Note: the PDK is modified. The flow below ran on ASAP7 with modified .lib files, in which the cells' delays, pin capacitances and power were randomly rescaled. The results are therefore not those of the original ASAP7. The other PDK files (.lef, .gds, wire RC) are unchanged.

File: config.mk
export PLATFORM = asap7
export DESIGN_NAME = ram_arbiter
export DESIGN_NICKNAME = d
export VERILOG_FILES = /design/src/rtl/ram_arbiter.sv
export SDC_FILE = /design/constraint.sdc
export NUM_CORES = 1
export LEC_CHECK = 0
export ABC_AREA = 1
export BUFFER_PORTS_ARGS = -buffer_cell BUFx4_ASAP7_75t_R
export CAP_MARGIN = 10
export CORE_ASPECT_RATIO = 0.5
export CORE_UTILIZATION = 37
export CORNER = TC
export CTS_CLUSTER_DIAMETER = 5
export DETAILED_ROUTE_END_ITERATION = 16
export GPL_ROUTABILITY_DRIVEN = 0
export PLACE_DENSITY = 0.95
export SETUP_SLACK_MARGIN = 2.0
export SYNTH_ARGS = -nofsm -noshare
export SYNTH_HDL_FRONTEND = slang
export SYNTH_SLANG_ARGS = --single-unit
export TC_NLDM_LIB_FILES = /design/modified/asap7sc7p5t_AO_RVT_TT_nldm_211120.lib /design/modified/asap7sc7p5t_INVBUF_RVT_TT_nldm_220122.lib /design/modified/asap7sc7p5t_OA_RVT_TT_nldm_211120.lib /design/modified/asap7sc7p5t_SIMPLE_RVT_TT_nldm_211120.lib /design/modified/asap7sc7p5t_SEQ_RVT_TT_nldm_220123.lib
File: constraint.sdc
# times in ps, capacitances in fF
create_clock -name clk -period 460 [get_ports clk]
set_input_delay 23 -clock clk [delete_from_list [all_inputs] [get_ports clk]]
set_output_delay 23 -clock clk [all_outputs]
set_load 10 [all_outputs]
File: src/rtl/ram_arbiter.sv
// ram_arbiter: round-robin arbiter sharing one synchronous RAM between two
// requesters, with locked bursts capped at MAX_BURST consecutive grants.
module ram_arbiter #(
  parameter int unsigned data_width = 32,
  parameter int unsigned addr_width = 4,
  parameter int unsigned MAX_BURST  = 4
) (
  input  logic                  clk,
  input  logic                  rst,
  input  logic                  req0,
  input  logic                  req1,
  input  logic                  we0,
  input  logic                  we1,
  input  logic                  lock0,
  input  logic                  lock1,
  input  logic [addr_width-1:0] addr0,
  input  logic [addr_width-1:0] addr1,
  input  logic [data_width-1:0] wdata0,
  input  logic [data_width-1:0] wdata1,
  output logic                  gnt0,
  output logic                  gnt1,
  output logic                  rvalid0,
  output logic                  rvalid1,
  output logic [data_width-1:0] rdata,
  output logic [addr_width-1:0] ram_read_address,
  output logic [addr_width-1:0] ram_write_address,
  output logic                  ram_write,
  output logic [data_width-1:0] ram_din,
  input  logic [data_width-1:0] ram_dout
);

  typedef enum logic [1:0] {StIdle, StOwn0, StOwn1} state_e;

  localparam logic [3:0] MaxBurst = 4'(MAX_BURST);

  state_e     state_q, state_d;
  logic       prio_q, prio_d;
  logic [3:0] cnt_q, cnt_d;
  logic [3:0] burst_cnt;

  // Grant selection; an owner holding req+lock wins outright, else round-robin.
  always_comb begin
    gnt0 = 1'b0;
    gnt1 = 1'b0;
    if (!rst) begin
      if (state_q == StOwn0 && req0 && lock0) begin
        gnt0 = 1'b1;
      end else if (state_q == StOwn1 && req1 && lock1) begin
        gnt1 = 1'b1;
      end else if (req0 && req1) begin
        gnt0 = ~prio_q;
        gnt1 = prio_q;
      end else begin
        gnt0 = req0;
        gnt1 = req1;
      end
    end
  end

  // Next state, priority and burst count from this cycle's grant.
  always_comb begin
    state_d   = StIdle;
    cnt_d     = 4'd0;
    prio_d    = prio_q;
    burst_cnt = 4'd1;
    if (gnt0) begin
      prio_d    = 1'b1;
      burst_cnt = (state_q == StOwn0) ? cnt_q + 4'd1 : 4'd1;
      if (lock0 && burst_cnt < MaxBurst) begin
        state_d = StOwn0;
        cnt_d   = burst_cnt;
      end
    end else if (gnt1) begin
      prio_d    = 1'b0;
      burst_cnt = (state_q == StOwn1) ? cnt_q + 4'd1 : 4'd1;
      if (lock1 && burst_cnt < MaxBurst) begin
        state_d = StOwn1;
        cnt_d   = burst_cnt;
      end
    end
  end

  // Route the granted port onto the RAM; all zeros when nobody is granted.
  always_comb begin
    ram_read_address  = '0;
    ram_write_address = '0;
    ram_din           = '0;
    ram_write         = 1'b0;
    if (gnt0) begin
      ram_read_address  = addr0;
      ram_write_address = addr0;
      ram_din           = wdata0;
      ram_write         = we0;
    end else if (gnt1) begin
      ram_read_address  = addr1;
      ram_write_address = addr1;
      ram_din           = wdata1;
      ram_write         = we1;
    end
  end

  assign rdata = ram_dout;

  // FSM, priority, burst counter and read-valid strobes.
  always_ff @(posedge clk) begin
    if (rst) begin
      state_q <= StIdle;
      prio_q  <= 1'b0;
      cnt_q   <= 4'd0;
      rvalid0 <= 1'b0;
      rvalid1 <= 1'b0;
    end else begin
      state_q <= state_d;
      prio_q  <= prio_d;
      cnt_q   <= cnt_d;
      rvalid0 <= gnt0 & ~we0;
      rvalid1 <= gnt1 & ~we1;
    end
  end

endmodule

File: asap7_excerpts/config.mk
# Some lines of asap7/config.mk
# The design's config.mk overrides what is set with ?=.
export DONT_USE_CELLS          = *x1p*_ASAP7* *xp*_ASAP7*
export DONT_USE_CELLS          += SDF* ICG*
export PLACE_DENSITY ?= 0.60
export MIN_ROUTING_LAYER       ?= M2
export MIN_CLK_ROUTING_LAYER   ?= M4
export MAX_ROUTING_LAYER       ?= M7
File: asap7_excerpts/tech.lef
# Some lines of asap7/lef/asap7_tech_1x_201209.lef
LAYER M2
  TYPE ROUTING ;
  DIRECTION HORIZONTAL ;
  WIDTH 0.018 ;
  PITCH 0.045 0.036 ;
END M2
LAYER M3
  TYPE ROUTING ;
  DIRECTION VERTICAL ;
  PITCH 0.036 ;
  WIDTH 0.018 ;
END M3
LAYER M4
  TYPE ROUTING ;
  DIRECTION HORIZONTAL ;
  PITCH 0.048 ;
  WIDTH 0.024 ;
END M4
LAYER M5
  TYPE ROUTING ;
  DIRECTION VERTICAL ;
  PITCH 0.048 ;
  WIDTH 0.024 ;
END M5
LAYER M6
  TYPE ROUTING ;
  DIRECTION HORIZONTAL ;
  PITCH 0.064 ;
  WIDTH 0.032 ;
END M6
LAYER M7
  TYPE ROUTING ;
  DIRECTION VERTICAL ;
  PITCH 0.064 ;
  WIDTH 0.032 ;
  TYPE ROUTING ;
  DIRECTION VERTICAL ;
END M7
# Some lines of asap7/lef/asap7sc7p5t_28_R_1x_220121a.lef
SITE asap7sc7p5t
  CLASS CORE ;
  SIZE 0.054 BY 0.270 ;
END asap7sc7p5t
File: asap7_excerpts/setRC.tcl
# Some lines of asap7/setRC.tcl
# kohm/um and fF/um, for estimates until the routed wires are extracted.
set_layer_rc -layer M2 -resistance 4.62311E-02 -capacitance 1.84542E-01
set_layer_rc -layer M3 -resistance 3.63251E-02 -capacitance 1.53955E-01
set_layer_rc -layer M4 -resistance 2.03083E-02 -capacitance 1.89434E-01
set_layer_rc -layer M5 -resistance 1.93005E-02 -capacitance 1.71593E-01
set_layer_rc -layer M6 -resistance 1.18619E-02 -capacitance 1.76146E-01
set_layer_rc -layer M7 -resistance 1.25311E-02 -capacitance 1.47030E-01
set_wire_rc -signal -resistance 3.23151E-02 -capacitance 1.73323E-01
set_wire_rc -clock -resistance 5.13971E-02 -capacitance 1.44549E-01
File: asap7_excerpts/modified/cells.lib
/* modified .lib (not the original values) */
/* An excerpt, not the whole library; the values are the modified ones that the flow read. Cells:
   for some kinds of gate, the type with the most total area after synthesis of the first run. It
   also covers part of the worst setup path after synthesis of the first run. Some of that path's
   arcs have their delay table, with only the index points near the path's slews and loads. Of an
   arc's conditions, only those that set its delay on the path are kept. Further tables are
   examples, with their first few index points only. All files have the units and conditions of the
   first. Other cells, attributes and tables are omitted. */
/* /design/modified/asap7sc7p5t_AO_RVT_TT_nldm_211120.lib (modified) */
library (asap7sc7p5t_AO_RVT_TT_nldm_211120) {
  delay_model : table_lookup;
  capacitive_load_unit (1,ff);
  leakage_power_unit : "1pW";
  time_unit : "1ps";
  voltage_unit : "1V";
  nom_voltage : 0.7;
  lu_table_template (delay_template_7x7_x1) {
    variable_1 : input_net_transition;
    variable_2 : total_output_net_capacitance;
  }
  power_lut_template (power_template_7x7_x1) {
    variable_1 : input_transition_time;
    variable_2 : total_output_net_capacitance;
  }
  cell (AOI21x1_ASAP7_75t_R) {
    area : 0.11664;
    pin (Y) {
      direction : output;
      function : "(!A1 * !B) + (!A2 * !B)";
      max_capacitance : 23.04;
      timing () {
        related_pin : "B";
        timing_sense : negative_unate;
        timing_type : combinational;
        when : "(A1 * !A2)";
        cell_rise (delay_template_7x7_x1) {
          index_1 ("5, 10, 20");
          index_2 ("5.76, 11.52");
          values ( \
            "22.2432, 38.7496", \
            "23.4036, 39.9296", \
            "25.7673, 42.337" \
          );
        }
      }
    }
    pin (A1) {
      direction : input;
      capacitance : 0.934517;
    }
    pin (A2) {
      direction : input;
      capacitance : 0.809163;
    }
    pin (B) {
      direction : input;
      capacitance : 0.952871;
    }
  }
  cell (AOI22x1_ASAP7_75t_R) {
    area : 0.1458;
    leakage_power () {
      value : 440.855;
    }
    pin (Y) {
      direction : output;
      function : "(!A1 * !B1) + (!A1 * !B2) + (!A2 * !B1) + (!A2 * !B2)";
      max_capacitance : 46.08;
      timing () {
        related_pin : "B2";
        timing_sense : negative_unate;
        timing_type : combinational;
        when : "(!A1 * !A2 * B1)";
        cell_fall (delay_template_7x7_x1) {
          index_1 ("20, 40, 80");
          index_2 ("0.72, 1.44, 2.88");
          values ( \
            "10.3768, 12.0959, 15.2375", \
            "13.4631, 15.7633, 19.6848", \
            "17.5444, 20.6434, 25.9925" \
          );
        }
      }
      internal_power () {
        related_pin : "B2";
        when : "(!A1 * !A2 * B1)";
        rise_power (power_template_7x7_x1) {
          index_1 ("5, 10");
          index_2 ("0.72, 1.44");
          values ( \
            "0.666148, 0.672433", \
            "0.65333, 0.661108" \
          );
        }
      }
    }
    pin (A1) {
      direction : input;
      capacitance : 0.89985;
    }
    pin (A2) {
      direction : input;
      capacitance : 1.01259;
    }
    pin (B1) {
      direction : input;
      capacitance : 0.821062;
    }
    pin (B2) {
      direction : input;
      capacitance : 0.941934;
    }
  }
}
/* /design/modified/asap7sc7p5t_INVBUF_RVT_TT_nldm_220122.lib (modified) */
library (asap7sc7p5t_INVBUF_RVT_TT_nldm_211120) {
  lu_table_template (delay_template_7x7_x1) {
    variable_1 : input_net_transition;
    variable_2 : total_output_net_capacitance;
  }
  power_lut_template (power_template_7x7_x1) {
    variable_1 : input_transition_time;
    variable_2 : total_output_net_capacitance;
  }
  cell (BUFx2_ASAP7_75t_R) {
    area : 0.0729;
    leakage_power () {
      value : 339.701;
    }
    pin (Y) {
      direction : output;
      function : "A";
      max_capacitance : 92.16;
      timing () {
        related_pin : "A";
        timing_sense : positive_unate;
        timing_type : combinational;
        cell_rise (delay_template_7x7_x1) {
          index_1 ("10, 20, 40, 80");
          index_2 ("5.76, 11.52, 23.04");
          values ( \
            "27.5295, 38.6917, 60.8367", \
            "30.589, 41.7487, 63.9394", \
            "36.0092, 47.2166, 69.3503", \
            "43.2766, 54.5442, 76.7302" \
          );
        }
      }
      internal_power () {
        related_pin : "A";
        rise_power (power_template_7x7_x1) {
          index_1 ("5, 10");
          index_2 ("1.44, 2.88, 5.76");
          values ( \
            "0.206814, 0.216704, 0.225635", \
            "0.202476, 0.211545, 0.221659" \
          );
        }
      }
    }
    pin (A) {
      direction : input;
      capacitance : 0.646478;
    }
  }
  cell (INVx2_ASAP7_75t_R) {
    area : 0.05832;
    leakage_power () {
      value : 143.245;
    }
    pin (Y) {
      direction : output;
      function : "!A";
      max_capacitance : 92.16;
      timing () {
        related_pin : "A";
        timing_sense : negative_unate;
        timing_type : combinational;
        cell_rise (delay_template_7x7_x1) {
          index_1 ("10, 20");
          index_2 ("2.88, 5.76, 11.52, 23.04");
          values ( \
            "8.05493, 12.1974, 20.4277, 36.784", \
            "10.6698, 14.962, 23.1213, 39.4369" \
          );
        }
      }
      internal_power () {
        related_pin : "A";
        rise_power (power_template_7x7_x1) {
          index_1 ("5, 10, 20");
          index_2 ("1.44, 2.88");
          values ( \
            "0.242208, 0.249249", \
            "0.2295, 0.235231", \
            "0.227847, 0.230961" \
          );
        }
      }
    }
    pin (A) {
      direction : input;
      capacitance : 1.33595;
    }
  }
}
/* /design/modified/asap7sc7p5t_OA_RVT_TT_nldm_211120.lib (modified) */
library (asap7sc7p5t_OA_RVT_TT_nldm_211120) {
  lu_table_template (delay_template_7x7_x1) {
    variable_1 : input_net_transition;
    variable_2 : total_output_net_capacitance;
  }
  cell (OAI21x1_ASAP7_75t_R) {
    area : 0.11664;
    leakage_power () {
      value : 198.921;
    }
    pin (Y) {
      direction : output;
      function : "(!A1 * !A2) + (!B)";
      max_capacitance : 46.08;
      timing () {
        related_pin : "A1";
        timing_sense : negative_unate;
        timing_type : combinational;
        cell_rise (delay_template_7x7_x1) {
          index_1 ("5, 10");
          index_2 ("0.72, 1.44, 2.88");
          values ( \
            "12.5012, 15.9495, 22.793", \
            "14.3368, 17.8197, 24.7064" \
          );
        }
      }
    }
    pin (A1) {
      direction : input;
      capacitance : 1.09015;
    }
    pin (A2) {
      direction : input;
      capacitance : 0.933447;
    }
    pin (B) {
      direction : input;
      capacitance : 1.22568;
    }
  }
}
/* /design/modified/asap7sc7p5t_SIMPLE_RVT_TT_nldm_211120.lib (modified) */
library (asap7sc7p5t_SIMPLE_RVT_TT_nldm_211120) {
  lu_table_template (delay_template_7x7_x1) {
    variable_1 : input_net_transition;
    variable_2 : total_output_net_capacitance;
  }
  cell (AND2x4_ASAP7_75t_R) {
    area : 0.1458;
    leakage_power () {
      value : 446.364;
    }
    pin (Y) {
      direction : output;
      function : "(A * B)";
      max_capacitance : 184.32;
      timing () {
        related_pin : "B";
        timing_sense : positive_unate;
        timing_type : combinational;
        cell_fall (delay_template_7x7_x1) {
          index_1 ("5, 10, 20");
          index_2 ("2.88, 5.76");
          values ( \
            "14.8361, 17.292", \
            "16.162, 18.645", \
            "19.1041, 21.5817" \
          );
        }
      }
    }
    pin (A) {
      direction : input;
      capacitance : 1.11487;
    }
    pin (B) {
      direction : input;
      capacitance : 1.07519;
    }
  }
  cell (NAND2x1_ASAP7_75t_R) {
    area : 0.08748;
    leakage_power () {
      value : 205.28;
    }
    pin (Y) {
      direction : output;
      function : "(!A) + (!B)";
      max_capacitance : 46.08;
      timing () {
        related_pin : "A";
        timing_sense : negative_unate;
        timing_type : combinational;
        cell_rise (delay_template_7x7_x1) {
          index_1 ("5, 10");
          index_2 ("0.72, 1.44, 2.88");
          values ( \
            "10.0658, 12.9411, 18.5491", \
            "11.7297, 14.6994, 20.2887" \
          );
        }
      }
    }
    pin (A) {
      direction : input;
      capacitance : 1.0892;
    }
    pin (B) {
      direction : input;
      capacitance : 1.08936;
    }
  }
  cell (NOR2x1_ASAP7_75t_R) {
    area : 0.08748;
    leakage_power () {
      value : 128.018;
    }
    pin (Y) {
      direction : output;
      function : "(!A * !B)";
      max_capacitance : 46.08;
      timing () {
        related_pin : "A";
        timing_sense : negative_unate;
        timing_type : combinational;
        cell_rise (delay_template_7x7_x1) {
          index_1 ("5, 10");
          index_2 ("0.72, 1.44, 2.88");
          values ( \
            "11.3953, 14.84, 21.6263", \
            "13.2414, 16.7134, 23.5349" \
          );
        }
      }
    }
    pin (A) {
      direction : input;
      capacitance : 1.05143;
    }
    pin (B) {
      direction : input;
      capacitance : 1.06804;
    }
  }
}
/* /design/modified/asap7sc7p5t_SEQ_RVT_TT_nldm_220123.lib (modified) */
library (asap7sc7p5t_SEQ_RVT_TT_nldm_220123) {
  lu_table_template (delay_template_7x7) {
    variable_1 : input_net_transition;
    variable_2 : total_output_net_capacitance;
  }
  cell (DFFHQNx1_ASAP7_75t_R) {
    area : 0.2916;
    leakage_power () {
      value : 333.119;
    }
    pin (QN) {
      direction : output;
      function : "IQN";
      max_capacitance : 46.08;
      timing () {
        related_pin : "CLK";
        timing_sense : non_unate;
        timing_type : rising_edge;
        cell_rise (delay_template_7x7) {
          index_1 ("5, 10, 20");
          index_2 ("1.44, 2.88");
          values ( \
            "52.2761, 60.2918", \
            "54.0246, 62.0421", \
            "57.3169, 65.3335" \
          );
        }
      }
    }
    pin (CLK) {
      direction : input;
      capacitance : 0.579178;
    }
    pin (D) {
      direction : input;
      capacitance : 0.681763;
    }
    ff (IQN,IQNN) {
      clocked_on : "CLK";
      next_state : "!D";
    }
  }
}
# results with the modified .lib
# After elaboration in Yosys (flattened, before gate mapping)
# Index checks and enable logic that the tools add are counted.
[word_totals] ff_bits=9 latch_bits=0 ram_bits=0 romBits=0 inputBits=112 output_inout_bits=77 word_cells=49 memories=0
[op_classes] add_sub_neg=1 n_mul=0 div=0 magnitude_cmp=2 eq_ne=2 shifts=0 muxes=26 bitwise=5 reduce_logical=8
[ops] op="$mux W32" count=2
[ops] op="$mux W4" count=8
[ops] op="$mux W1" count=13
[ops] op="$lt A4 B3 Y1 const B" count=2
[ops] op="$logic_and A1 B1 Y1" count=7
[ops] op="$mux W2" count=3
[ops] op="$add A4 B1 Y4 const B" count=1
[ops] op="$not A1 Y1" count=3
[ops] op="$and A1 B1 Y1" count=2
[ops] op="$eq A2 B1 Y1 const B" count=1
[ops] op="$eq A2 B2 Y1 const B" count=1
[ops] op="$reduce_bool A2 Y1" count=1

# Longest topological paths before layout
# Gate-level depths: netlist of the first run.
[logic_depth] depth_word=8 ltp_mapped=10 ltp_nobuf=8

# Worst setup path before layout of the first run
# OpenSTA, ideal clock, no wires.
[synth_path] path_kind="reg-to-output" startpoint="register state_q[0]" endpoint="output ram_write_address[0]" arrival_ps=241.0 t_required_ps=437.0 setup_slack_ps=196.0 path_stages_with_launch=10 path_buffers=2 path_cell_list="DFFHQNx1 INVx1 AND2x4 AOI21x1 INVx1 AOI21x1 BUFx6f AOI22x1 INVx2 BUFx2"
[synth_between] elab_chain_len=8 elab_cells_between_ends=14 cone_classes="2 x eq/ne; 8 x mux; 4 x reduce/logical"
[synth_rtl] item="start, declared" line_no="36" source="state_e state_q, state_d;"
[synth_rtl] item="start signal, assigned" line_no="107" source="state_q <= StIdle;"
[synth_rtl] item="start signal, assigned" line_no="113" source="state_q <= state_d;"
[synth_rtl] item="$eq A2 B2 Y1" line_no="48" source="end else if (state_q == StOwn1 && req1 && lock1) begin"
[synth_rtl] item="$logic_and A1 B1 Y1 (2 in a row)" line_no="48"
[synth_rtl] item="$mux W1" line_no="48"
[synth_rtl] item="$mux W1 *" line_no="46" source="if (state_q == StOwn0 && req0 && lock0) begin"
[synth_rtl] item="$mux W1 *" line_no="45" source="if (!rst) begin"
[synth_rtl] item="net gnt1" line_no="21" source="output logic gnt1,"
[synth_rtl] item="$mux W4 * (2 in a row)"
[synth_rtl] item="end, declared" line_no="26" source="output logic [addr_width-1:0] ram_write_address,"
# The timed path passes the listed nets; every way through them passes the cells marked *.

# Worst setup path after layout of the first run
[layout_path] startpoint="register state_q[0]" endpoint="output ram_write_address[0]"
[layout_between] elab_chain_len=8 elab_cells_between_ends=14 cone_classes="2 x eq/ne; 8 x mux; 4 x reduce/logical"
[layout_rtl] item="$eq A2 B2 Y1" line_no="48"
[layout_rtl] item="$logic_and A1 B1 Y1 (2 in a row)" line_no="48"
[layout_rtl] item="$mux W1" line_no="48"
[layout_rtl] item="$mux W1" line_no="46"
[layout_rtl] item="$mux W1" line_no="45"
[layout_rtl] item="$mux W4" line_no="94" source="end else if (gnt1) begin"
[layout_rtl] item="$mux W4 *" line_no="89" source="if (gnt0) begin"
# Every way passes the cells marked *; elsewhere a longest branch is shown, timed or not.

# Use of the excerpt's cells after synthesis of the first run
[synth_cells_by_type] cell_type="AOI22x1" count=38 area_um2=5.540
[synth_cells_by_type] cell_type="BUFx2" count=36 area_um2=2.624
[synth_cells_by_type] cell_type="INVx2" count=41 area_um2=2.391
[synth_cells_by_type] cell_type="DFFHQNx1" count=7 area_um2=2.041
[synth_cells_by_type] cell_type="AOI21x1" count=12 area_um2=1.400
[synth_cells_by_type] cell_type="AND2x4" count=5 area_um2=0.729
[synth_cells_by_type] cell_type="NAND2x1" count=4 area_um2=0.350
[synth_cells_by_type] cell_type="NOR2x1" count=3 area_um2=0.262
[synth_cells_by_type] cell_type="OAI21x1" count=1 area_um2=0.117
[synth_cells_by_type] cell_type="other types (5)" count=33 area_um2=2.756
[synth_cells_by_type] cell_type="total" count=180 area_um2=18.210

# Worst setup path after synthesis of the first run, arc by arc
# OpenSTA, ideal clock, no wires.
[synth_launch] path_kind="reg-to-output" launch_clk_at_ps=0.0
[synth_arcs] cell_type="DFFHQNx1" arc="CLK to QN" edges="rise to rise" in_slew_ps=0.0 load_fF=2.73 arc_delay_ps=57.7 t_out_ps=57.7
[synth_arcs] cell_type="INVx1" arc="A to Y" edges="rise to fall" in_slew_ps=36.2 load_fF=1.08 arc_delay_ps=10.7 t_out_ps=68.4
[synth_arcs] cell_type="AND2x4" arc="B to Y" edges="fall to fall" in_slew_ps=11.5 load_fF=3.40 arc_delay_ps=17.1 t_out_ps=85.4
[synth_arcs] cell_type="AOI21x1" arc="A2 to Y" edges="fall to rise" in_slew_ps=9.0 load_fF=0.69 arc_delay_ps=8.3 t_out_ps=93.8
[synth_arcs] cell_type="INVx1" arc="A to Y" edges="rise to fall" in_slew_ps=10.1 load_fF=1.69 arc_delay_ps=7.9 t_out_ps=101.7
[synth_arcs] cell_type="AOI21x1" arc="B to Y" edges="fall to rise" in_slew_ps=9.9 load_fF=6.51 arc_delay_ps=25.5 t_out_ps=127.2
[synth_arcs] cell_type="BUFx6f" arc="A to Y" edges="rise to rise" in_slew_ps=45.9 load_fF=18.41 arc_delay_ps=36.2 t_out_ps=163.4
[synth_arcs] cell_type="AOI22x1" arc="B2 to Y" edges="rise to fall" in_slew_ps=31.0 load_fF=1.33 arc_delay_ps=13.8 t_out_ps=177.2
[synth_arcs] cell_type="INVx2" arc="A to Y" edges="fall to rise" in_slew_ps=16.5 load_fF=10.65 arc_delay_ps=20.9 t_out_ps=198.1
[synth_arcs] cell_type="BUFx2" arc="A to Y" edges="rise to rise" in_slew_ps=35.0 load_fF=10.00 arc_delay_ps=42.9 t_out_ps=241.0
[synth_path_end] arrival_ps=241.0 t_required_ps=437.0 setup_slack_ps=196.0

# results with the modified .lib
==> results of run 1 <==
worst paths after layout:
| check | from | to |
|---|---|---|
| min reg2reg | state_q[0] | cnt_q[0] |
| max reg2reg | state_q[0] | cnt_q[1] |
| min | we1 | rvalid1 |
| max | state_q[0] | ram_write_address[0] |
power breakdown:
group | switching, mW | leakage [nW] | internal [mW]
Combinational | 0.0568 | 67.8 | 0.0493
Sequential | 0.00106 | 2.27 | 0.0216
Clock | 0.00746 | 0.679 | 0.0104
flip-flops by register name (all words and copies together) (netlist names):
| name | cells |
|---|---|
| rvalid1 | 1 |
| cnt_q | 2 |
| state_q | 2 |
| prio_q | 1 |
| rvalid0 | 1 |
routing by layer:
metal | routed length (um) | up-vias | share of wire, % | global-route usage, %
M1 | - | 704 | - | -
M2 | 125 | 821 | 25 | 12.7
M3 | 217 | 151 | 43 | 14.1
M4 | 78 | 129 | 16 | 3.07
M5 | 75 | 16 | 15 | 5.76
M6 | 4 | 0 | 0.80 | 0.847
M7 | 0 | - | 0 | 0
area by class of cell:
class | count | share of cell area [%]
clock buffer | 4 | 0.999
inverter | 60 | 11.0
multi-input combinational | 69 | 31.4
sequential | 7 | 7.00
tap | 36 | 3.60
timing repair buffer | 128 | 46.0
cell usage in the layout, fill, tap and decap left out:
master	netlist	final
AOI22x1_ASAP7_75t_R	38	38
DFFHQNx1_ASAP7_75t_R	7	7
BUFx12_ASAP7_75t_R	0	2
NAND2x1_ASAP7_75t_R	4	4
BUFx4_ASAP7_75t_R	0	124
AND2x2_ASAP7_75t_R	4	4
AO31x2_ASAP7_75t_R	1	1
BUFx6f_ASAP7_75t_R	8	2
AND2x4_ASAP7_75t_R	5	5
AOI211x1_ASAP7_75t_R	1	1
BUFx2_ASAP7_75t_R	36	4
OAI21x1_ASAP7_75t_R	1	1
INVx1_ASAP7_75t_R	19	19
NOR2x1_ASAP7_75t_R	3	3
AOI21x1_ASAP7_75t_R	12	12
INVx2_ASAP7_75t_R	41	41
worst max-delay path, stage by stage (launching register included):
cell                  delay [ps]
DFFHQNx1_ASAP7_75t_R          64
INVx1_ASAP7_75t_R             11
AND2x4_ASAP7_75t_R            18
AOI21x1_ASAP7_75t_R            9
INVx1_ASAP7_75t_R              9
AOI21x1_ASAP7_75t_R           17
BUFx12_ASAP7_75t_R            33
BUFx6f_ASAP7_75t_R            32
AOI22x1_ASAP7_75t_R           16
INVx2_ASAP7_75t_R              8
BUFx4_ASAP7_75t_R             32
stage by stage:
stage / area [um^2] / hold slack (ps)
detailed placement: 28.9 / 46.2
global route: 29.2 / 4.57
CTS: 29.2 / 4.50
floorplan: 18.2 / 22.5
finish: 29.2 / 4.83
global placement: 28.4 / 46.2
cells by family (layout without fill, tap and decap cells):
family          after synthesis  in the layout
simple gates                 16             16
compound gates               53             53
flops                         7              7
buf+inv                     104            192
==> run_results.csv, run 1 <==
group,metric,value,unit
timing,finalSetupViolations,0,
cells_and_area,post_route_cells_drive_above_1_share,68.3,%
outcome,outcome,"complete, no violations",
floorplan,row_count,18,
clocking,post_cts_resize_count,0,
yosys,synthDominantCellAreaShare,30.4,%
global_route,grt_overflow,0,
global_route,grt_pass1_vias,1955,
cells_and_area,final-seq-area,2.04,um^2
yosys,yosysSeqAreaShare,11.2,%
cells_and_area,antennaDiodeCount,0,
clocking,cts_tree,"built",
cells_and_area,syn2layout_area_growth,60.2,%
timing,rsz0062_at_grt,"false",
yosys,syn-instance-count,180,
worst_setup_path,timing.reg2reg.worst_path_depth,9,
clocking,cts_buffers,3,
timing,period_minus_ws_final,317,ps
floorplan,core_area,48.0,um^2
drt,route.vias.total,1821,
worst_setup_path,required,437,ps
cells_and_area,fraction_of_the_core_area_covered_by_cells_at_the_end_of_the_flow,60.7,%
worst_setup_path,critical_path_peak_fanout,21,
placed_design,placedCellCount,300,
yosys,yosys.cell_types.count,14,
yosys,synth_area_per_cell,0.101,um^2
placed_design,dp_slack,187,ps
drt,detail_route.drc_violations,0,
clocking,holdBufCountCts,0,
worst_setup_path,setup.worst_path.end_class,"primary output",
yosys,synth_comb_area_leader,"compound AO/OA/AOI/OAI gates",
cells_and_area,layout.filler_cells,237,
power,p_total,0.147,mW
clocking,insertion_delay_of_the_later_clocked_pin_in_the_worst_skew_pair,37,ps
worst_setup_path,arrival_time_at_the_worst_endpoint,294,ps
worst_setup_path,worst-setup-path-type,"reg -> out",
yosys,total_of_warnings_raised_by_yosys,1,
clocking,ctsRootBufferMaster,"BUFx2_ASAP7_75t_R",
yosys,asyncSetResetFlopFracSynth,0,%
cells_and_area,final_nets,381,
yosys,ys_top_cells_by_area,"AOI22x1_ASAP7_75t_R 30%, BUFx2_ASAP7_75t_R 14%, INVx2_ASAP7_75t_R 13%",
power,vdd.ir_drop.worst,0.00200,V
timing,timing.final.crit_share,68.8,%
timing,achievable-frequency,3160,MHz
cells_and_area,multi_input_comb_area,9.16,um^2
global_route,grt_pass1_wl,802,um
placed_design,place.detailed.hpwl,464,um
clocking,cts_num_sinks,7,
floorplan,die_height,6.96,um
yosys,synthTopCellsByCount,"41 x INVx2_ASAP7_75t_R, 38 x AOI22x1_ASAP7_75t_R, 36 x BUFx2_ASAP7_75t_R",
yosys,synth_top_cell_by_area,"AOI22x1_ASAP7_75t_R",
yosys,synth_compound_area_share,41.0,%
yosys,fraction_of_the_mapped_netlist_area_in_simple_logic_gates,9.29,%
power,power_per_cell_area,5030,nW/um^2
global_route,globalRouteTotalUtil,7.30,%
yosys,synth-main-ff-cell,"DFFHQNx1_ASAP7_75t_R",
drt,post_drt_wl_per_cell,1.65,um
timing,worst_clock_skew,2.38,ps
min_path,hold_depth,2,
min_path,worst_hold_path_type,"in -> reg",
yosys,yosys.cell_count.top_type,"INVx2_ASAP7_75t_R",
timing,timing_max_transition_violations_final,0,
yosys,ys_seq_elements,7,
floorplan,die_area,83.0,um^2
floorplan,width_of_the_die,11.9,um
drt,first_pass_iters,2,
clocking,clkTransAtPathRegs,16,ps
timing,worst_slew_margin_rel,83.9,%
cells_and_area,finish.cell_count_without_fillers,304,
yosys,yosys.area_share.xor_xnor,0,%
timing,timing_hold_violations_final,0,
drt,drt-vias-per-instance,5.99,
clocking,postCtsSetupRepairBufs,0,
drt,detail_route.iter0.violations,21,
power,leakagePower,70.8,nW
clocking,clock_path_buffers,2,
yosys,synth_nets,292,
floorplan,top_level_ports,189,
clocking,deepest_level_of_the_cts_h_tree,1,
worst_setup_path,r2r_setup_slack,231,ps
timing,post-route-worst-setup-slack,143,ps
job,timing.max_cap.violations,0,
placed_design,port_buffers,124,
floorplan,initial_core_util,37.9,%
yosys,synth_adder_area_share,0,%
drt,drt.antenna.violating_nets,0,
global_route,grt_start_max_net_pins,24,
yosys,post_synth_design_cell_area,18.2,um^2
timing,timing.setup.tns,0,ps
worst_setup_path,worst_setup_path_start_kind,"register",
drt,detail_route.wirelength,502,um
timing,worst-slew-pin-transition,51.4,ps
No activity file was read; power rests on OpenSTA's default activity.
==> run 2: changes to the inputs <==
Settings changed: CORE_UTILIZATION 37 to 34, PLACE_DENSITY 0.95 to 0.89.
Clock period 460 ps to 295 ps, I/O delays scaled along.
# results with the modified .lib
==> run_results.csv, run 2 (same netlist as run 1, synthesis figures left out) <==
group,metric,value,unit
drt,detail_route.wirelength,500,um
power,power_per_cell_area,7840,nW/um^2
timing,timing.final.crit_share,96.2,%
worst_setup_path,setup.worst_path.end_class,"primary output",
cells_and_area,layout.cells.most_common,"BUFx4_ASAP7_75t_R",
timing,worst_clock_skew,2.87,ps
cells_and_area,reg_top3,"cnt_q: 2 flops, state_q: 2 flops",
drt,wl_m4,51,um
drt,drt-vias-per-instance,5.98,
worst_setup_path,reg2reg_from,"state_q[0]",
timing,finalSetupViolations,0,
worst_setup_path,worst-path-buf-inv,4,
worst_setup_path,crit_cells,8,
power,vdd.ir_drop.worst,0.00225,V
placed_design,port_buffers,124,
worst_setup_path,rr_endpoint,"rvalid1",
worst_setup_path,crit_path_start,"state_q[0]",
worst_setup_path,required,280,ps
timing,timing_max_transition_violations_final,0,
global_route,grt_pass1_vias,1901,
timing,achievable-frequency,3520,MHz
power,leakagePower,69.5,nW
global_route,grt_overflow,0,
outcome,outcome,"complete, no violations",
global_route,grt_start_max_net_pins,42,
worst_setup_path,timing.critical_path.cells,"INVx1, AND2x4, NAND2x1, AOI21x1, BUFx4f, AOI22x1, INVx2, BUFx4",
timing,rsz0062_at_grt,"false",
floorplan,core_area,50.1,um^2
timing,timing.setup.tns,0,ps
floorplan,width_of_the_die,12.3,um
worst_setup_path,r2r_setup_slack,89,ps
worst_setup_path,worst_setup_path_start_kind,"register",
worst_setup_path,crit_family,"buffers and inverters",
worst_setup_path,arrival_time_at_the_worst_endpoint,269,ps
drt,wl_m3,224,um
min_path,worst_hold_path_type,"in -> reg",
drt,post_drt_wl_per_cell,1.63,um
timing,worst-slew-pin-transition,68.2,ps
job,timing.max_cap.violations,0,
cells_and_area,layout.filler_cells,290,
worst_setup_path,crit_slowest_cell,"DFFHQNx1_ASAP7_75t_R",
timing,period_minus_ws_final,284,ps
worst_setup_path,crit_path_end,"ram_din[25]",
global_route,grt_pass1_wl,777,um
clocking,deepest_level_of_the_cts_h_tree,1,
worst_setup_path,worst-setup-path-type,"reg -> out",
clocking,cts_buffers,3,
drt,drt.antenna.violating_nets,0,
cells_and_area,top_library_cells_by_usage_in_the_layout_fill_and_taps_aside,"124 x BUFx4_ASAP7_75t_R, 41 x INVx2_ASAP7_75t_R, 38 x AOI22x1_ASAP7_75t_R",
clocking,clkTransAtPathRegs,20,ps
worst_setup_path,timing.reg2reg.worst_path_depth,8,
timing,timing_hold_violations_final,0,
cells_and_area,antennaDiodeCount,0,
floorplan,row_count,18,
clocking,ctsRootBufferMaster,"BUFx2_ASAP7_75t_R",
global_route,globalRouteTotalUtil,6.77,%
drt,first_pass_iters,2,
drt,detail_route.drc_violations,0,
placed_design,place.detailed.hpwl,453,um
worst_setup_path,critical_path_peak_fanout,24,
floorplan,die_area,88.6,um^2
timing,worst_slew_margin_rel,78.7,%
clocking,cts_num_sinks,7,
clocking,insertion_delay_of_the_later_clocked_pin_in_the_worst_skew_pair,40,ps
floorplan,top_level_ports,189,
placed_design,detailed_place.area,28.4,um^2
drt,detail_route.iter0.violations,44,
cells_and_area,post_route_cells_drive_above_1_share,68.5,%
cells_and_area,final_nets,383,
cells_and_area,syn2layout_area_growth,59.6,%
clocking,cts_tree,"built",
floorplan,initial_core_util,36.3,%
floorplan,die_height,7.18,um
cells_and_area,final_area,29.1,um^2
worst_setup_path,crit_path_max_incr_delay,66,ps
drt,routedLengthm2,119,um
clocking,clock_path_buffers,2,
drt,route.vias.total,1831,
==> run 2: changes by cell type in the layout (fill, tap and decap cells not counted) <==
cell / previous run / this run
BUFx10_ASAP7_75t_R: 0 / 1
BUFx12_ASAP7_75t_R: 2 / 0
BUFx2_ASAP7_75t_R: 4 / 5
BUFx3_ASAP7_75t_R: 0 / 2
BUFx4f_ASAP7_75t_R: 0 / 1
BUFx6f_ASAP7_75t_R: 2 / 0
INVx3_ASAP7_75t_R: 0 / 1
==> run 2: layout make-up <==
class | count | area (um^2) | area share [%]
multi-input cells | 69 | 9.16 | 31.5
flip-flops and latches | 7 | 2.04 | 7.02
clock buffers | 3 | 0.219 | 0.753
repair buffers | 130 | 13.3 | 45.8
clock inverters | 1 | 0.0729 | 0.251
well taps | 36 | 1.05 | 3.61
inverters | 60 | 3.22 | 11.1
==> run 2: per-stage QoR <==
step / hold slack (ps) / power, mW / setup WS (ps) / util, % / std cells
floorplan: 14.2 / 0.172 / 39.2 / - / 180
global placement: 29.7 / 0.199 / 55.8 / 56.7 / 299
detailed placement: 29.7 / 0.200 / 51.1 / 56.7 / 299
global route: 5.93 / 0.234 / 2.24 / 58.0 / 306
CTS: 5.73 / 0.228 / 4.14 / 57.6 / 305
finish: 6.05 / 0.228 / 11.3 / 58.0 / 306
==> run 2: how the worst min path moves through the flow <==
stage / startpoint / end / slack (ps) / cells past startpoint
finish: rst / prio_q / 6 / 4
global route: rst / prio_q / 6 / 4
CTS: rst / rvalid0 / 6 / 3
detailed placement: ram_dout[14] / rdata[14] / 30 / 0
global placement: ram_dout[14] / rdata[14] / 30 / 0
floorplan: we1 / rvalid1 / 14 / 1
==> run 2: metal layers <==
layer	vias to the layer above	share of wire [%]	global-route usage, %
M1	708	-	-
M5	12	20	6.93
M3	155	45	13.4
M4	157	10	2.83
M2	799	24	10.3
M6	0	0.60	0.637
M7	-	0	0
==> run 2: worst min-delay path, stage by stage <==
cell                 delay (ps)
BUFx4_ASAP7_75t_R            20
NOR2x1_ASAP7_75t_R           11
AOI21x1_ASAP7_75t_R          10
INVx2_ASAP7_75t_R             5
==> run 2: report_power, final <==
group	leakage, nW	internal [mW]	switching (mW)	total, mW
clock	0.617	0.0141	0.0147	0.0288
combinational	66.6	0.0755	0.0882	0.164
sequential	2.27	0.0335	0.00161	0.0352
total	69.5	0.123	0.105	0.228
==> run 2: timing repair <==
item | CTS | global route
hold buffers | 2 | 0
setup buffers | 0 | 1
hold endpoints to repair | 2 | 0
endpoints found under the setup margin | 0 | 41
gates resized for setup | 0 | 4
==> run 3: changes to the inputs <==
Settings changed: MAX_ROUTING_LAYER set to M5, REMOVE_ABC_BUFFERS set to 1.
# results with the modified .lib
==> run_results.csv, run 3 (same netlist as run 1, synthesis figures left out) <==
group,metric,value,unit
outcome,outcome,"complete, no violations",
clocking,postCtsSetupRepairBufs,0,
placed_design,detailed_place.area,28.4,um^2
global_route,grt_start_max_net_pins,44,
clocking,deepest_level_of_the_cts_h_tree,1,
timing,post-route-worst-setup-slack,7.89,ps
clocking,cts_tree,"built",
worst_setup_path,critical_path_peak_fanout,41,
timing,worst_slew_margin_rel,71.8,%
worst_setup_path,worst_setup_path_start_kind,"register",
min_path,hold_depth,3,
global_route,globalRouteTotalUtil,13.2,%
drt,wl_m4,197,um
floorplan,core_area,50.1,um^2
cells_and_area,layout.cells.most_common,"BUFx4_ASAP7_75t_R",
power,power_per_cell_area,7900,nW/um^2
timing,period_minus_ws_final,287,ps
clocking,insertion_delay_of_the_later_clocked_pin_in_the_worst_skew_pair,37,ps
timing,worst-slew-pin-transition,90.3,ps
cells_and_area,final_nets,380,
cells_and_area,top_library_cells_by_usage_in_the_layout_fill_and_taps_aside,"124 x BUFx4_ASAP7_75t_R, 41 x INVx2_ASAP7_75t_R, 38 x AOI22x1_ASAP7_75t_R",
floorplan,row_count,18,
drt,drt-vias-per-instance,6.13,
drt,first_pass_iters,4,
floorplan,top_level_ports,189,
clocking,cts_buffers,3,
worst_setup_path,required,280,ps
power,p_total,0.228,mW
min_path,worst_hold_path_type,"in -> reg",
clocking,clock_path_buffers,2,
worst_setup_path,reg2reg_from,"state_q[0]",
cells_and_area,reg_top3,"cnt_q: 2 flops, state_q: 2 flops",
worst_setup_path,setup.worst_path.end_class,"primary output",
drt,post_drt_wl_per_cell,2.45,um
global_route,grt_pass1_vias,2026,
job,timing.max_cap.violations,0,
cells_and_area,final_area,28.8,um^2
worst_setup_path,worst-setup-path-type,"reg -> out",
placed_design,dp_slack,55.9,ps
drt,wl_m3,232,um
global_route,grt_pass1_wl,1040,um
floorplan,initial_core_util,36.3,%
floorplan,die_area,88.6,um^2
power,vdd.ir_drop.worst,0.00215,V
cells_and_area,syn2layout_area_growth,58.2,%
timing,achievable-frequency,3480,MHz
worst_setup_path,arrival_time_at_the_worst_endpoint,272,ps
placed_design,place.detailed.hpwl,665,um
timing,rsz0062_at_grt,"false",
drt,detail_route.iter0.violations,28,
timing,timing_max_transition_violations_final,0,
worst_setup_path,rr_endpoint,"rvalid1",
placed_design,port_buffers,124,
clocking,clkTransAtPathRegs,17,ps
clocking,cts_num_sinks,7,
timing,worst_clock_skew,1.99,ps
timing,finalSetupViolations,0,
min_path,timing.hold.worst.start,"we0",
timing,timing.final.crit_share,97.3,%
clocking,ctsRootBufferMaster,"BUFx2_ASAP7_75t_R",
worst_setup_path,crit_path_max_incr_delay,65,ps
worst_setup_path,timing.critical_path.cells,"INVx1, AND2x4, AOI21x1, INVx1, AOI21x1, BUFx8, AOI22x1, INVx2, BUFx4",
worst_setup_path,timing.reg2reg.worst_path_depth,8,
global_route,grt_overflow,0,
cells_and_area,fraction_of_the_core_area_covered_by_cells_at_the_end_of_the_flow,57.5,%
cells_and_area,antennaDiodeCount,0,
timing,timing_hold_violations_final,0,
drt,drt.antenna.violating_nets,0,
drt,route.vias.total,1856,
worst_setup_path,crit_slowest_cell,"DFFHQNx1_ASAP7_75t_R",
floorplan,die_height,7.18,um
floorplan,width_of_the_die,12.3,um
power,leakagePower,68.6,nW
worst_setup_path,r2r_setup_slack,82,ps
drt,detail_route.drc_violations,0,
cells_and_area,post_route_cells_drive_above_1_share,68.2,%
drt,routedLengthm2,193,um
drt,detail_route.wirelength,743,um
min_path,timing.hold.worst_endpoint,"rvalid0",
[run 3: worst max path at each step]
stage,start,end,slack [ps]
floorplan,state_q[0],ram_read_address[0],-38
global placement,state_q[0],ram_read_address[0],59
detailed placement,state_q[0],ram_write_address[0],56
CTS,state_q[0],ram_write_address[0],12
global route,state_q[0],ram_din[12],2
finish,state_q[0],ram_write_address[0],8
[run 3: per-stage QoR]
| step | setup TNS (ps) | hold WS, ps | instances |
|---|---|---|---|
| detailed placement | 0 | 29.7 | 298 |
| finish | 0 | 3.02 | 303 |
| global route | 0 | 3.42 | 303 |
| CTS | 0 | 2.82 | 303 |
| floorplan | -1121 | 14.3 | 136 |
| global placement | 0 | 29.7 | 298 |
[run 3: worst max-delay path: cells and delay by family (launching register included)]
family | cells | cell delay (ps)
buffers and inverters | 5 | 100
AOI/OAI and AO/OA | 3 | 38
DFF | 1 | 65
and+or+nand+nor | 1 | 18
[run 3: layout make-up]
type	count	area, um^2
Fill cell	236	21.3
Tap cell	36	1.05
Clock buffer	4	0.292
Multi-Input combinational cell	69	9.16
Inverter	60	3.22
Timing Repair Buffer	127	13.0
Sequential cell	7	2.04
[run 3: power by group]
group,switching (mW),internal [mW]
Clock,0.0124,0.0163
Sequential,0.00163,0.0337
Combinational,0.0887,0.0748
[run 3: routing by layer]
metal	vias up	share of wire (%)	track usage, %
M1	702	-	-
M2	807	26	14.8
M3	189	31	14.0
M4	158	27	14.8
M5	0	16	8.27
M6	0	0	-
M7	-	0	-
[run 3: repair_timing]
action                                  4_1_cts  5_1_grt
endpoints found under the setup margin        0       29
endpoints found under the hold margin         1        0
resized for setup                             0        1
hold buffers                                  1        0
